$ cat config.mk
export PLATFORM = ihp-sg13g2
export DESIGN_NAME = vga_sync
export DESIGN_NICKNAME = d
export VERILOG_FILES = /design/src/rtl/vga_timing_pkg.sv /design/src/rtl/pixel_prescaler.sv /design/src/rtl/vga_sync.sv
export SDC_FILE = /design/constraint.sdc
export NUM_CORES = 1
export LEC_CHECK = 0
export BUFFER_PORTS_ARGS = -buffer_cell sg13g2_buf_2
export CAP_MARGIN = 10
export CORE_MARGIN = 20
export CORE_UTILIZATION = 56
export DETAILED_ROUTE_END_ITERATION = 16
export MAX_ROUTING_LAYER = Metal4
export PLACE_DENSITY = 0.91
export SYNTH_ARGS = -nofsm -noshare
export SYNTH_HDL_FRONTEND = slang
export SYNTH_SLANG_ARGS = --single-unit
$ cat constraint.sdc
create_clock -name clk -period 1.6 [get_ports clk]
set_input_delay 0.08 -clock clk [delete_from_list [all_inputs] [get_ports clk]]
set_output_delay 0.08 -clock clk [all_outputs]
set_load 0.01 [all_outputs]
$ cat src/rtl/vga_timing_pkg.sv
// vga_timing_pkg: 640x480@60 timing constants, colour type and a range helper shared with render logic.
package vga_timing_pkg;
  localparam int H_ACTIVE = 640;
  localparam int H_FP     = 16;
  localparam int H_SYNC   = 96;
  localparam int H_BP     = 48;
  localparam int V_ACTIVE = 480;
  localparam int V_FP     = 10;
  localparam int V_SYNC   = 2;
  localparam int V_BP     = 33;
  localparam int H_TOTAL  = H_ACTIVE + H_FP + H_SYNC + H_BP;
  localparam int V_TOTAL  = V_ACTIVE + V_FP + V_SYNC + V_BP;
  localparam int CW       = 12;
  typedef logic [CW-1:0] rgb_t;
  function automatic logic in_range(int v, int lo, int hi);
    return (v >= lo) && (v < hi);
  endfunction
endpackage

$ cat src/rtl/pixel_prescaler.sv
// pixel_prescaler: divides clk by DIV into a registered one-cycle pixel-advance strobe.
module pixel_prescaler #(
  parameter int DIV = 4
) (
  input  logic clk,
  input  logic rst,
  output logic pix_tick_o
);
  localparam int PW = $clog2(DIV);
  logic [PW-1:0] pre_q, pre_d;
  logic          tick_q;
  logic          last;
  assign last = pre_q == PW'(DIV - 1);
  always_comb pre_d = last ? '0 : pre_q + 1'b1;
  always_ff @(posedge clk or posedge rst) begin
    if (rst) begin
      pre_q  <= '0;
      tick_q <= 1'b0;
    end else begin
      pre_q  <= pre_d;
      tick_q <= last;
    end
  end
  assign pix_tick_o = tick_q;
endmodule

$ cat src/rtl/vga_sync.sv
// vga_sync: VGA raster counters with a one-pixel-delayed registered sync/DE/RGB output stage.
module vga_sync
  import vga_timing_pkg::*;
#(
  parameter int DIV      = 4,
  parameter int H_ACTIVE = vga_timing_pkg::H_ACTIVE,
  parameter int H_FP     = vga_timing_pkg::H_FP,
  parameter int H_SYNC   = vga_timing_pkg::H_SYNC,
  parameter int H_BP     = vga_timing_pkg::H_BP,
  parameter int V_ACTIVE = vga_timing_pkg::V_ACTIVE,
  parameter int V_FP     = vga_timing_pkg::V_FP,
  parameter int V_SYNC   = vga_timing_pkg::V_SYNC,
  parameter int V_BP     = vga_timing_pkg::V_BP,
  parameter bit SYNC_POL = 1'b0
) (
  input  logic          clk,
  input  logic          rst,
  input  logic [CW-1:0] rgb_in,
  output logic [9:0]    x,
  output logic [9:0]    y,
  output logic          pix_tick,
  output logic          line_start,
  output logic          frame_start,
  output logic          hs,
  output logic          vs,
  output logic          de,
  output logic [CW-1:0] rgb_out
);
  localparam int HT = H_ACTIVE + H_FP + H_SYNC + H_BP;
  localparam int VT = V_ACTIVE + V_FP + V_SYNC + V_BP;
  logic [9:0] h_q, h_d, v_q, v_d;
  logic       hs_q, vs_q, de_q;
  rgb_t       rgb_q;
  logic       h_end, v_end, active, hs_act, vs_act;
  pixel_prescaler #(.DIV(DIV)) u_pre (
    .clk        (clk),
    .rst        (rst),
    .pix_tick_o (pix_tick)
  );
  assign h_end  = h_q == 10'(HT - 1);
  assign v_end  = v_q == 10'(VT - 1);
  assign active = in_range(int'(h_q), 0, H_ACTIVE) && in_range(int'(v_q), 0, V_ACTIVE);
  assign hs_act = in_range(int'(h_q), H_ACTIVE + H_FP, H_ACTIVE + H_FP + H_SYNC);
  assign vs_act = in_range(int'(v_q), V_ACTIVE + V_FP, V_ACTIVE + V_FP + V_SYNC);
  always_comb begin
    h_d = !pix_tick ? h_q : h_end ? '0 : h_q + 1'b1;
    v_d = !(pix_tick && h_end) ? v_q : v_end ? '0 : v_q + 1'b1;
  end
  // Output stage samples the pre-advance position, so it trails x/y by one pixel.
  always_ff @(posedge clk or posedge rst) begin
    if (rst) begin
      h_q   <= '0;
      v_q   <= '0;
      hs_q  <= !SYNC_POL;
      vs_q  <= !SYNC_POL;
      de_q  <= 1'b0;
      rgb_q <= '0;
    end else begin
      h_q <= h_d;
      v_q <= v_d;
      if (pix_tick) begin
        hs_q  <= hs_act ? SYNC_POL : !SYNC_POL;
        vs_q  <= vs_act ? SYNC_POL : !SYNC_POL;
        de_q  <= active;
        rgb_q <= active ? rgb_in : '0;
      end
    end
  end
  assign x           = h_q;
  assign y           = v_q;
  assign line_start  = pix_tick && h_end;
  assign frame_start = line_start && v_end;
  assign hs          = hs_q;
  assign vs          = vs_q;
  assign de          = de_q;
  assign rgb_out     = rgb_q;
endmodule
==> out/results.md, run 1 <==
| Item | Value | Unit |
|:---|:---|:---|
| Mean number of vias per cell | 6.13 | - |
| Clock input transition at the sequential cells of the worst setup and hold paths | 0.04 | ns |
| Count of cell types in the netlist | 27 | - |
| Total negative setup slack | 0 | ns |
| Critical Path Sink Type | primary output | - |
| Largest clock skew in the final design | 0.00452 | ns |
| Total placed instance area | 0.00370 | sq mm |
| Wire length of the first global-routing pass | 9680 | um |
| Number of buffer and inverter instances along the worst setup path | 1 | - |
| Top-count cell post-synth | sg13g2_dfrbpq_1 | - |
| Initial cell density of the core | 59.2 | % |
| Number of synthesized register bits | 38 | - |
| Pin count of the biggest net entering global routing | 9 | - |
| Max-Cap Viols | 0 | - |
| Max frequency | 727 | MHz |
| Biggest fanout along the worst timing path | 6 | - |
| Data required time of the worst path | 1.52 | ns |
| Sw Share | 13.3 | % |
| Number of max-fanout violations in the final report | 0 | - |
| Dominant cells by area after synthesis | sg13g2_dfrbpq_1, sg13g2_xnor2_1, sg13g2_a22oi_1 | - |
| Number of setup buffers added after CTS | 0 | - |
| Ratio of cells with drive above 1 in the final layout | 25.9 | % |
| Avg Cell Area, Syn | 18.7 | sq um |
| Detailed-route wire length per cell | 25.2 | um |
| Root buf cell | sg13g2_buf_4 | - |
| TritonCTS clock tree | done | - |
| Leading cell types by count after synthesis | sg13g2_dfrbpq_1, sg13g2_inv_1, sg13g2_a22oi_1, sg13g2_nand4_1 | - |
| Final hold vios | 0 | - |
| Antenna Nets Post-Route | 0 | - |
| Dpl hpwl | 4860 | um |
| Number of tapcells | 0 | - |
| Power Internal | 0.00151 | W |
| Power share of the clock group | 23.5 | % |
| Number of global-route vias before repair | 1,492 | - |
| Final Slew Violations | 0 | - |
| Crit-path max cell delay | 0.28 | ns |
| Sw Pwr | 0.000231 | W |
| Final cell count without fillers | 243 | - |
| Run status | completed | - |
| Metal4 WL post-DR | 133 | um |
| Core utilization of the finished layout | 70.9 | % |
| Post-layout nets | 257 | - |
| First DRT Iteration DRCs | 70 | - |
| Sequential group share of total power | 73.6 | % |
| Post-synthesis cell type with the largest combined area | sg13g2_dfrbpq_1 | - |
| Count of pins on the block boundary | 52 | - |
| Clock Sink Count | 38 | - |
| Clock Latency Late Sink | 0.22 | ns |
| Final Critical Period | 1.38 | ns |
| Count of warnings emitted by yosys | 1 | - |
| Kind of start point of the critical path | flop | - |
| GPL Wtd Cong | 0.747 | - |
| Filler instances | 257 | - |
| Vertical extent of the die | 116 | um |
| Share of the clock period used by the worst path after layout | 86.0 | % |
| Final routed wirelength across all metal layers | 6120 | um |
| Number of port buffers | 51 | - |
| Most instantiated flip-flop cell in the synthesis netlist | sg13g2_dfrbpq_1 | - |
| Metal2 wire length | 3220 | um |
| RSZ-0062 raised after global routing | no | - |
| Worst-path cell with the longest stage delay | sg13g2_nor4_2 | - |
| Post-synthesis instance total | 171 | - |
| Post-Syn Area | 0.00320 | sq mm |
| Family of cells with the greatest summed delay on the critical path | simple AND/OR/NAND/NOR gates | - |
| Sequential-to-total area share from yosys stat | 58.1 | % |
| Cell-by-cell trace of the critical path | and4_2 > nand2_1 > nor4_2 > buf_2 | - |
| Post-synth top area share | 58.1 | % |
| Power density over the cells | 453 | mW/mm^2 |
| XOR/XNOR Fraction of Synth Area | 6.35 | % |
| Multiplexer share of the synthesized area | 0.567 | % |
| Die width | 116 | um |
| Core Footprint | 0.00541 | sq mm |
| Amount of wire on Metal3 after detailed routing | 2770 | um |
| Antenna violations before repair | 0 | - |
| Tightest Pin Transition | 0.263 | ns |
| Kind of critical path | reg2out | - |
| Count of vias placed by the detailed router | 1,489 | - |
| Cell area after layout | 0.00384 | sq mm |
| Signal arrival time at the worst endpoint | 1.30 | ns |
| Cell Count Post-Placement | 232 | - |
| Number of diodes | 0 | - |
| CTS buffer count | 9 | - |
| R2r startpoint | x[0]$_DFFE_PP0P_ | - |
| Relative slew slack | 89.5 | % |
| Residual DRC | 0 | - |
| Critical Path Start | x[0]$_DFFE_PP0P_ | - |
| Maximum count of clock buffers along a single path | 2 | - |
| Number of hold buffers added after CTS | 0 | - |
| Combined global-route utilization of all metal layers | 9.09 | % |
| Global route overflow | 0 | - |
| Start point of the worst hold path | rgb_in[11] | - |
| Floorplan die area | 0.0134 | sq mm |
| Complex-gate fraction of the synthesized area | 9.17 | % |
| Combinational group share of total power | 2.9 | % |
| Post-cts gate resize count | 0 | - |
| H-Tree Level Count | 3 | - |
| Synthesized Nets | 185 | - |
| Total power | 0.00174 | W |
| Post-synthesis simple-gate area fraction | 19.4 | % |
| Number of iterations in the first detailed-routing pass | 4 | - |
| Leakage | 121 | nW |
| Topmost layer with routed signal wires | Metal4 | - |
| Path class of the lowest-slack min-delay path | in2reg | - |
| Area growth, synth to finish | 19.8 | % |
| Largest voltage drop on the vdd net | 3.00 | mV |
| Dominant combinational cell family by area after synthesis | simple AND/OR/NAND/NOR gates | - |
| Placement Rows | 19 | - |
| Setup violators final | 0 | - |
## path summary, 6_finish.rpt
check                                           end  slack [ns]  cells after the start
min reg2reg                u_pre.pre_q[1]$_DFF_PP0_        0.27                      1
min                         rgb_out[11]$_DFFE_PP0P_        0.05                      3
max in group asynchronous          y[9]$_DFFE_PP0P_        0.91                      4
max reg2reg                        y[9]$_DFFE_PP0P_        0.44                      4
max                                     frame_start        0.22                      4
min in group asynchronous    rgb_out[3]$_DFFE_PP0P_        0.19                      2
## placed cells by master, fill, tap and decap left out, types with 5 or more instances in the layout
cell type	instances
sg13g2_buf_1	15
sg13g2_nor3_1	6
sg13g2_dfrbpq_1	38
sg13g2_a22oi_1	12
sg13g2_nand2_1	10
sg13g2_and2_1	10
sg13g2_buf_4	9
sg13g2_buf_2	51
sg13g2_nand4_1	11
sg13g2_xnor2_1	10
sg13g2_o21ai_1	7
sg13g2_inv_1	25
sg13g2_a21oi_1	8
sg13g2_and4_1	5
## metrics by stage
stage	setup slack, ns	hold slack [ns]
CTS	0.250	0.0400
finish	0.224	0.0514
detailed placement	0.482	0.263
floorplan	0.485	0.191
global placement	0.513	0.257
global route	0.159	0.0434
## per-layer routing
metal | global-route usage [%] | vias to the layer above
Metal1 | - | 774
Metal3 | 9.75 | 27
Metal5 | - | -
Metal2 | 17.3 | 688
Metal4 | 0 | 0
## power groups by stage
stage	Clock [W]	Sequential, W	Combinational (W)
floorplan	0	0.00129	0.0000163
global placement	0	0.00129	0.0000493
detailed placement	0	0.00129	0.0000508
CTS	0.000422	0.00128	0.0000511
global route	0.000456	0.00128	0.0000554
finish	0.000409	0.00128	0.0000502
## cell type report
| type | count | area, sq um | share of cell area, % |
|---|---|---|---|
| Sequential cell | 38 | 1860 | 48.5 |
| Clock inverter | 2 | 10.9 | 0.284 |
| Timing Repair Buffer | 66 | 572 | 14.9 |
| Inverter | 23 | 125 | 3.26 |
| Multi-Input combinational cell | 105 | 1140 | 29.6 |
| Clock buffer | 9 | 131 | 3.40 |
## worst min-delay path: stages
cell            delay (ns)
sg13g2_buf_2          0.06
sg13g2_a22oi_1        0.07
sg13g2_inv_1          0.03
## registers in the layout (all words and copies together) (netlist names)
| name | flops |
|---|---|
| u_pre.pix_tick_o | 1 |
| hs | 1 |
| de | 1 |
| rgb_out | 12 |
| vs | 1 |
| x | 10 |
| u_pre.pre_q | 2 |
| y | 10 |
## kinds of logic (layout without fill, tap and decap cells)
logic type                after synthesis  in the layout
DFF                                    38             38
AOI/OAI and AO/OA                      29             29
buffers and inverters                  28            100
xor gates and xnor gates               14             14
muxes                                   1              1
and+or+nand+nor                        61             61
(Power assumes the default switching activity.)
==> run 2: changes to the inputs <==
Settings changed: ABC_AREA from default to 1, GPL_TIMING_DRIVEN from default to 0, SYNTH_HIERARCHICAL from default to 1.
==> out/results.md, run 2 <==
| Item | Value | Unit |
|:---|:---|:---|
| Run status | completed | - |
| Area growth, synth to finish | 20.9 | % |
| Number of iterations in the first detailed-routing pass | 4 | - |
| Share of the clock period used by the worst path after layout | 83.7 | % |
| Setup violators final | 0 | - |
| H-Tree Level Count | 3 | - |
| Count of pins on the block boundary | 52 | - |
| Final routed wirelength across all metal layers | 6120 | um |
| Post-Syn Area | 0.00321 | sq mm |
| Power Internal | 0.00151 | W |
| Number of hold buffers added after CTS | 0 | - |
| Clock Latency Late Sink | 0.22 | ns |
| Wire length of the first global-routing pass | 9890 | um |
| Top-count cell post-synth | sg13g2_nand2_1 | - |
| Biggest fanout along the worst timing path | 7 | - |
| Crit-path max cell delay | 0.20 | ns |
| Sequential-to-total area share from yosys stat | 58.1 | % |
| Number of tapcells | 0 | - |
| CTS buffer count | 9 | - |
| Die width | 116 | um |
| Dpl hpwl | 4940 | um |
| Avg Cell Area, Syn | 16.1 | sq um |
| Sw Share | 13.8 | % |
| TritonCTS clock tree | done | - |
| Leading cell types by count after synthesis | sg13g2_nand2_1, sg13g2_dfrbpq_1, sg13g2_inv_1, sg13g2_o21ai_1, sg13g2_nor2_1 | - |
| Largest voltage drop on the vdd net | 5.14 | mV |
| Final hold vios | 0 | - |
| Final worst-path setup slack | 0.261 | ns |
| XOR/XNOR Fraction of Synth Area | 4.53 | % |
| Clock input transition at the sequential cells of the worst setup and hold paths | 0.04 | ns |
| Post-synthesis cell type with the largest combined area | sg13g2_dfrbpq_1 | - |
| Mean number of vias per cell | 5.29 | - |
| Multiplexer share of the synthesized area | 0 | % |
| Kind of start point of the critical path | flop | - |
| Core Footprint | 0.00541 | sq mm |
| Floorplan die area | 0.0134 | sq mm |
| Post-cts gate resize count | 0 | - |
| Synthesized Nets | 213 | - |
| Detailed-route wire length per cell | 22.7 | um |
| Number of buffer and inverter instances along the worst setup path | 3 | - |
| Most instantiated flip-flop cell in the synthesis netlist | sg13g2_dfrbpq_1 | - |
| Ratio of cells with drive above 1 in the final layout | 25.9 | % |
| Tightest Pin Transition | 0.282 | ns |
| First DRT Iteration DRCs | 41 | - |
| Worst hold margin | 0.0316 | ns |
| Combined global-route utilization of all metal layers | 9.43 | % |
| Power share of the clock group | 23.8 | % |
| Number of global-route vias before repair | 1,553 | - |
| Count of warnings emitted by yosys | 4 | - |
| GPL Wtd Cong | 0.677 | - |
| Sw Pwr | 0.000241 | W |
| Total power | 0.00175 | W |
| Maximum count of clock buffers along a single path | 2 | - |
| Path class of the lowest-slack min-delay path | in2reg | - |
| Top library cells by usage in the layout, fill and taps aside | sg13g2_buf_2, sg13g2_nand2_1, sg13g2_dfrbpq_1 | - |
| Placement Rows | 19 | - |
| Antenna Nets Post-Route | 0 | - |
| Post-synth top area share | 58.1 | % |
| RSZ-0062 raised after global routing | no | - |
| Relative slew slack | 88.8 | % |
| Cell Count Post-Placement | 259 | - |
| Family of cells with the greatest summed delay on the critical path | simple AND/OR/NAND/NOR gates | - |
| Post-synthesis instance total | 199 | - |
| Critical Path Sink Type | primary output | - |
| Post-layout nets | 284 | - |
| Leakage | 117 | nW |
| Data required time of the worst path | 1.52 | ns |
| Complex-gate fraction of the synthesized area | 7.13 | % |
| Initial cell density of the core | 59.2 | % |
| Count of cell types in the netlist | 24 | - |
| Final Critical Period | 1.34 | ns |
| Number of synthesized register bits | 38 | - |
| Number of max-fanout violations in the final report | 0 | - |
| Total negative setup slack | 0 | ns |
| Flip-flop count of the largest register after layout | 12 | - |
| Dominant combinational cell family by area after synthesis | simple AND/OR/NAND/NOR gates | - |
| Clock Sink Count | 38 | - |
| Max-Cap Viols | 0 | - |
| Power density over the cells | 451 | mW/mm^2 |
| Final cell count without fillers | 270 | - |
| Max frequency | 747 | MHz |
| Sequential group share of total power | 73.2 | % |
| Combinational group share of total power | 3.0 | % |
| Kind of critical path | reg2out | - |
| Antenna violations before repair | 0 | - |
| Filler instances | 269 | - |
| Pin count of the biggest net entering global routing | 9 | - |
| Final Slew Violations | 0 | - |
| Signal arrival time at the worst endpoint | 1.26 | ns |
| Number of setup buffers added after CTS | 0 | - |
| Worst-path cell with the longest stage delay | sg13g2_dfrbpq_1 | - |
| Vertical extent of the die | 116 | um |
| Most common cell after layout, fill and taps aside | sg13g2_buf_2 | - |
| Setup WS pre-CTS | 0.316 | ns |
| Count of vias placed by the detailed router | 1,427 | - |
| Number of diodes | 0 | - |
| Residual DRC | 0 | - |
| Root buf cell | sg13g2_buf_4 | - |
| Global route overflow | 0 | - |
| Post-synthesis simple-gate area fraction | 21.9 | % |
| Cell-by-cell trace of the critical path | buf_8 > nand2_2 > nor2b_2 > nand3_1 > nor2b_2 > nand2_1 > inv_1 > buf_2 | - |
| Cell seen most often among critical-path stages | sg13g2_nor2b_2 | - |
| Largest clock skew in the final design | 0.00439 | ns |
| Number of port buffers | 51 | - |
| Dominant cells by area after synthesis | sg13g2_dfrbpq_1, sg13g2_nand2_1, sg13g2_inv_1 | - |
-- run 2: power by group through the flow --
stage / Sequential, W / Clock [W] / Combinational, W
floorplan: 0.00129 / 0 / 0.0000183
global placement: 0.00129 / 0 / 0.0000467
detailed placement: 0.00129 / 0 / 0.0000530
CTS: 0.00128 / 0.000427 / 0.0000528
global route: 0.00128 / 0.000467 / 0.0000575
finish: 0.00128 / 0.000416 / 0.0000520
-- run 2: per-layer routing --
| metal | share of wire, % | wire [um] | vias to the layer above | global-route usage (%) |
|---|---|---|---|---|
| Metal4 | 2.2 | 133 | 0 | 0 |
| Metal5 | 0 | 0 | - | - |
| Metal2 | 54 | 3300 | 602 | 17.3 |
| Metal3 | 44 | 2680 | 30 | 10.6 |
| Metal1 | - | - | 795 | - |
-- run 2: metrics by stage --
step	instance area, sq um	util, %
2_1_floorplan	3210	-
3_3_place_gp	3670	67.8
3_5_place_dp	3730	69.0
4_1_cts	3880	71.6
5_1_grt	3880	71.6
6_report	3880	71.6
-- run 2: worst min-delay path, delay by kind of cell --
family	cells	cell delay [ns]
AOI/OAI and AO/OA	1	0.05
buffers and inverters	2	0.09
-- run 2: cell type report --
type                    instances  area [sq um]  area share [%]
plain buffers                   4          63.5            1.64
clock buffers                   9           131            3.37
clock inverters                 2          10.9           0.281
inverters                      37           205            5.29
multi-input cells             120          1080            27.8
flip-flops and latches         38          1860            48.0
repair buffers                 60           528            13.6
-- run 2: kinds of logic after synthesis --
family	Yosys count
compound gates	25
xor+xnor	10
buf+inv	41
simple gates	85
flops	38
-- run 2: path summary, 6_finish.rpt --
path                            slack [ns]  depth (start not counted)                          to                  startpoint
worst max-delay path                  0.26                          8                 frame_start  u_pre/pix_tick_o$_DFF_PP0_
worst min-delay path                  0.03                          3     rgb_out[11]$_DFFE_PP0P_                  rgb_in[11]
worst max register to register        0.32                          7     rgb_out[10]$_DFFE_PP0P_  u_pre/pix_tick_o$_DFF_PP0_
worst min register to register        0.27                          1    u_pre/pre_q[1]$_DFF_PP0_    u_pre/pre_q[1]$_DFF_PP0_
max in group asynchronous             0.83                          5      rgb_out[6]$_DFFE_PP0P_                         rst
min in group asynchronous             0.10                          2  u_pre/pix_tick_o$_DFF_PP0_                         rst
==> run 3: changes to the inputs <==
Settings changed: CORE_UTILIZATION 56 to 52, PLACE_DENSITY 0.91 to 0.85.
Clock period 1.6 ns to 1.33 ns, I/O delays scaled along.
==> out/results.md, run 3 (same netlist as run 2, synthesis figures left out) <==
| Item | Value | Unit |
|:---|:---|:---|
| Detailed-route wire length per cell | 21.9 | um |
| Total negative setup slack | 0 | ns |
| Wire length of the first global-routing pass | 9690 | um |
| Antenna violations before repair | 0 | - |
| Die width | 119 | um |
| Root buf cell | sg13g2_buf_4 | - |
| Post-layout nets | 290 | - |
| Clock Latency Late Sink | 0.22 | ns |
| Total placed instance area | 0.00373 | sq mm |
| Cell-by-cell trace of the critical path | buf_8 > nand2_2 > nor2b_2 > nand3_1 > nor2b_2 > nand2_2 > inv_1 > buf_2 | - |
| Signal arrival time at the worst endpoint | 1.13 | ns |
| Power density over the cells | 534 | mW/mm^2 |
| Relative slew slack | 90.3 | % |
| Critical Path Sink Type | primary output | - |
| Leakage | 144 | nW |
| Kind of critical path | reg2out | - |
| H-Tree Level Count | 3 | - |
| Total power | 0.00210 | W |
| First DRT Iteration DRCs | 85 | - |
| Pin count of the biggest net entering global routing | 9 | - |
| Sw Pwr | 0.000288 | W |
| Worst-path cell with the longest stage delay | sg13g2_dfrbpq_1 | - |
| Combinational group share of total power | 3.1 | % |
| Maximum count of clock buffers along a single path | 2 | - |
| Minimum setup slack among reg-to-reg paths | 0.16 | ns |
| Dpl hpwl | 4770 | um |
| Mean number of vias per cell | 5.23 | - |
| Number of buffer and inverter instances along the worst setup path | 3 | - |
| Ratio of cells with drive above 1 in the final layout | 26.1 | % |
| GPL Wtd Cong | 0.625 | - |
| Flip-flop count of the largest register after layout | 12 | - |
| Number of max-fanout violations in the final report | 0 | - |
| Worst hold margin | 0.0132 | ns |
| Crit-path max cell delay | 0.20 | ns |
| Max-Cap Viols | 0 | - |
| Largest voltage drop on the vdd net | 3.92 | mV |
| Residual DRC | 0 | - |
| Most common cell after layout, fill and taps aside | sg13g2_buf_2 | - |
| Clock input transition at the sequential cells of the worst setup and hold paths | 0.04 | ns |
| Initial cell density of the core | 54.2 | % |
| Number of tapcells | 0 | - |
| CTS buffer count | 9 | - |
| Number of port buffers | 51 | - |
| Run status | completed | - |
| Sw Share | 13.7 | % |
| Clock Sink Count | 38 | - |
| RSZ-0062 raised after global routing | no | - |
| Logic depth of the worst register-to-register path | 9 | - |
| Top library cells by usage in the layout, fill and taps aside | sg13g2_buf_2, sg13g2_nand2_1, sg13g2_dfrbpq_1 | - |
| Count of vias placed by the detailed router | 1,443 | - |
| Number of iterations in the first detailed-routing pass | 4 | - |
| Core Footprint | 0.00591 | sq mm |
| Kind of start point of the critical path | flop | - |
| Vertical extent of the die | 119 | um |
| Final Slew Violations | 0 | - |
| Setup violators final | 0 | - |
| TritonCTS clock tree | done | - |
| Area growth, synth to finish | 22.7 | % |
| Number of diodes | 0 | - |
| Data required time of the worst path | 1.26 | ns |
| Biggest fanout along the worst timing path | 7 | - |
| Power Internal | 0.00181 | W |
| Final Critical Period | 1.20 | ns |
| Count of pins on the block boundary | 52 | - |
| Antenna Nets Post-Route | 0 | - |
| Floorplan die area | 0.0140 | sq mm |
| Cell depth of the worst hold path | 3 | - |
| Reg2reg end | y[8]$_DFFE_PP0P_ | - |
| Power share of the clock group | 23.7 | % |
| Combined global-route utilization of all metal layers | 8.97 | % |
| Placement Rows | 20 | - |
| Tightest Pin Transition | 0.243 | ns |
| Sequential group share of total power | 73.2 | % |
| Start point of the worst hold path | rgb_in[0] | - |
| Largest clock skew in the final design | 0.00492 | ns |
| Cell area after layout | 0.00393 | sq mm |
| Family of cells with the greatest summed delay on the critical path | simple AND/OR/NAND/NOR gates | - |
| Path class of the lowest-slack min-delay path | in2reg | - |
| Share of the clock period used by the worst path after layout | 90.0 | % |
| Final hold vios | 0 | - |
| Global route overflow | 0 | - |
| Max frequency | 836 | MHz |
| Number of global-route vias before repair | 1,510 | - |
| Final routed wirelength across all metal layers | 6050 | um |
| Worst Hold End | rgb_out[0]$_DFFE_PP0P_ | - |
| R2r startpoint | u_pre/pix_tick_o$_DFF_PP0_ | - |
[run 3: cell count changes in the layout (fill, tap and decap cells not counted), sizes merged]
cell,previous run,this run
buf,73,78
dlygate4sd3,0,1
[run 3: metrics by stage]
stage / util (%) / worst slack, ns / instances
floorplan: - / 0.305 / 199
global placement: 62.0 / 0.158 / 250
detailed placement: 63.1 / 0.0469 / 259
CTS: 65.8 / 0.0374 / 272
global route: 66.5 / 0.0139 / 276
finish: 66.5 / 0.133 / 276
[run 3: power by group through the flow]
stage               registers, W  logic [W]  clock network (W)
floorplan                0.00156  0.0000220                  0
global placement         0.00155  0.0000571                  0
detailed placement       0.00155  0.0000640                  0
CTS                      0.00154  0.0000646           0.000514
global route             0.00154  0.0000731           0.000553
finish                   0.00154  0.0000649           0.000498
[run 3: worst max path at each step]
stage	from	end	slack, ns	depth (start not counted)
floorplan	u_pre/pix_tick_o$_DFF_PP0_	y[9]$_DFFE_PP0P_	0.30	9
global placement	rst	y[2]$_DFFE_PP0P_	0.16	2
detailed placement	u_pre/pix_tick_o$_DFF_PP0_	y[8]$_DFFE_PP0P_	0.05	9
CTS	u_pre/pix_tick_o$_DFF_PP0_	frame_start	0.04	8
global route	u_pre/pix_tick_o$_DFF_PP0_	frame_start	0.01	8
finish	u_pre/pix_tick_o$_DFF_PP0_	frame_start	0.13	8
[run 3: cell type report]
| type | instances | area [sq um] |
|---|---|---|
| plain buffers | 4 | 63.5 |
| clock buffers | 9 | 131 |
| flip-flops and latches | 38 | 1860 |
| multi-input cells | 120 | 1080 |
| fillers | 310 | 1980 |
| clock inverters | 2 | 10.9 |
| inverters | 37 | 205 |
| repair buffers | 66 | 582 |
[run 3: per-layer routing]
| layer | track usage [%] | wire, um | up-vias |
|---|---|---|---|
| Metal5 | - | 0 | - |
| Metal4 | 0 | 78 | 0 |
| Metal3 | 9.42 | 2560 | 17 |
| Metal2 | 17.3 | 3410 | 620 |
| Metal1 | - | - | 806 |
[run 3: timing repair]
action | in CTS | in global routing
setup buffers | 2 | 3
resized for setup | 0 | 2
setup endpoints to repair | 1 | 13
pin swaps | 0 | 1
endpoints found under the hold margin | 0 | 1
hold buffers | 0 | 1
[run 3: worst register-to-register path, stage by stage (launching register included)]
cell             delay, ns
sg13g2_dfrbpq_1       0.20
sg13g2_buf_8          0.09
sg13g2_nand2_2        0.07
sg13g2_nor2b_2        0.06
sg13g2_nand3_1        0.12
sg13g2_nor2b_2        0.14
sg13g2_buf_8          0.11
sg13g2_buf_2          0.11
sg13g2_nand4_1        0.11
sg13g2_nand2_1        0.05
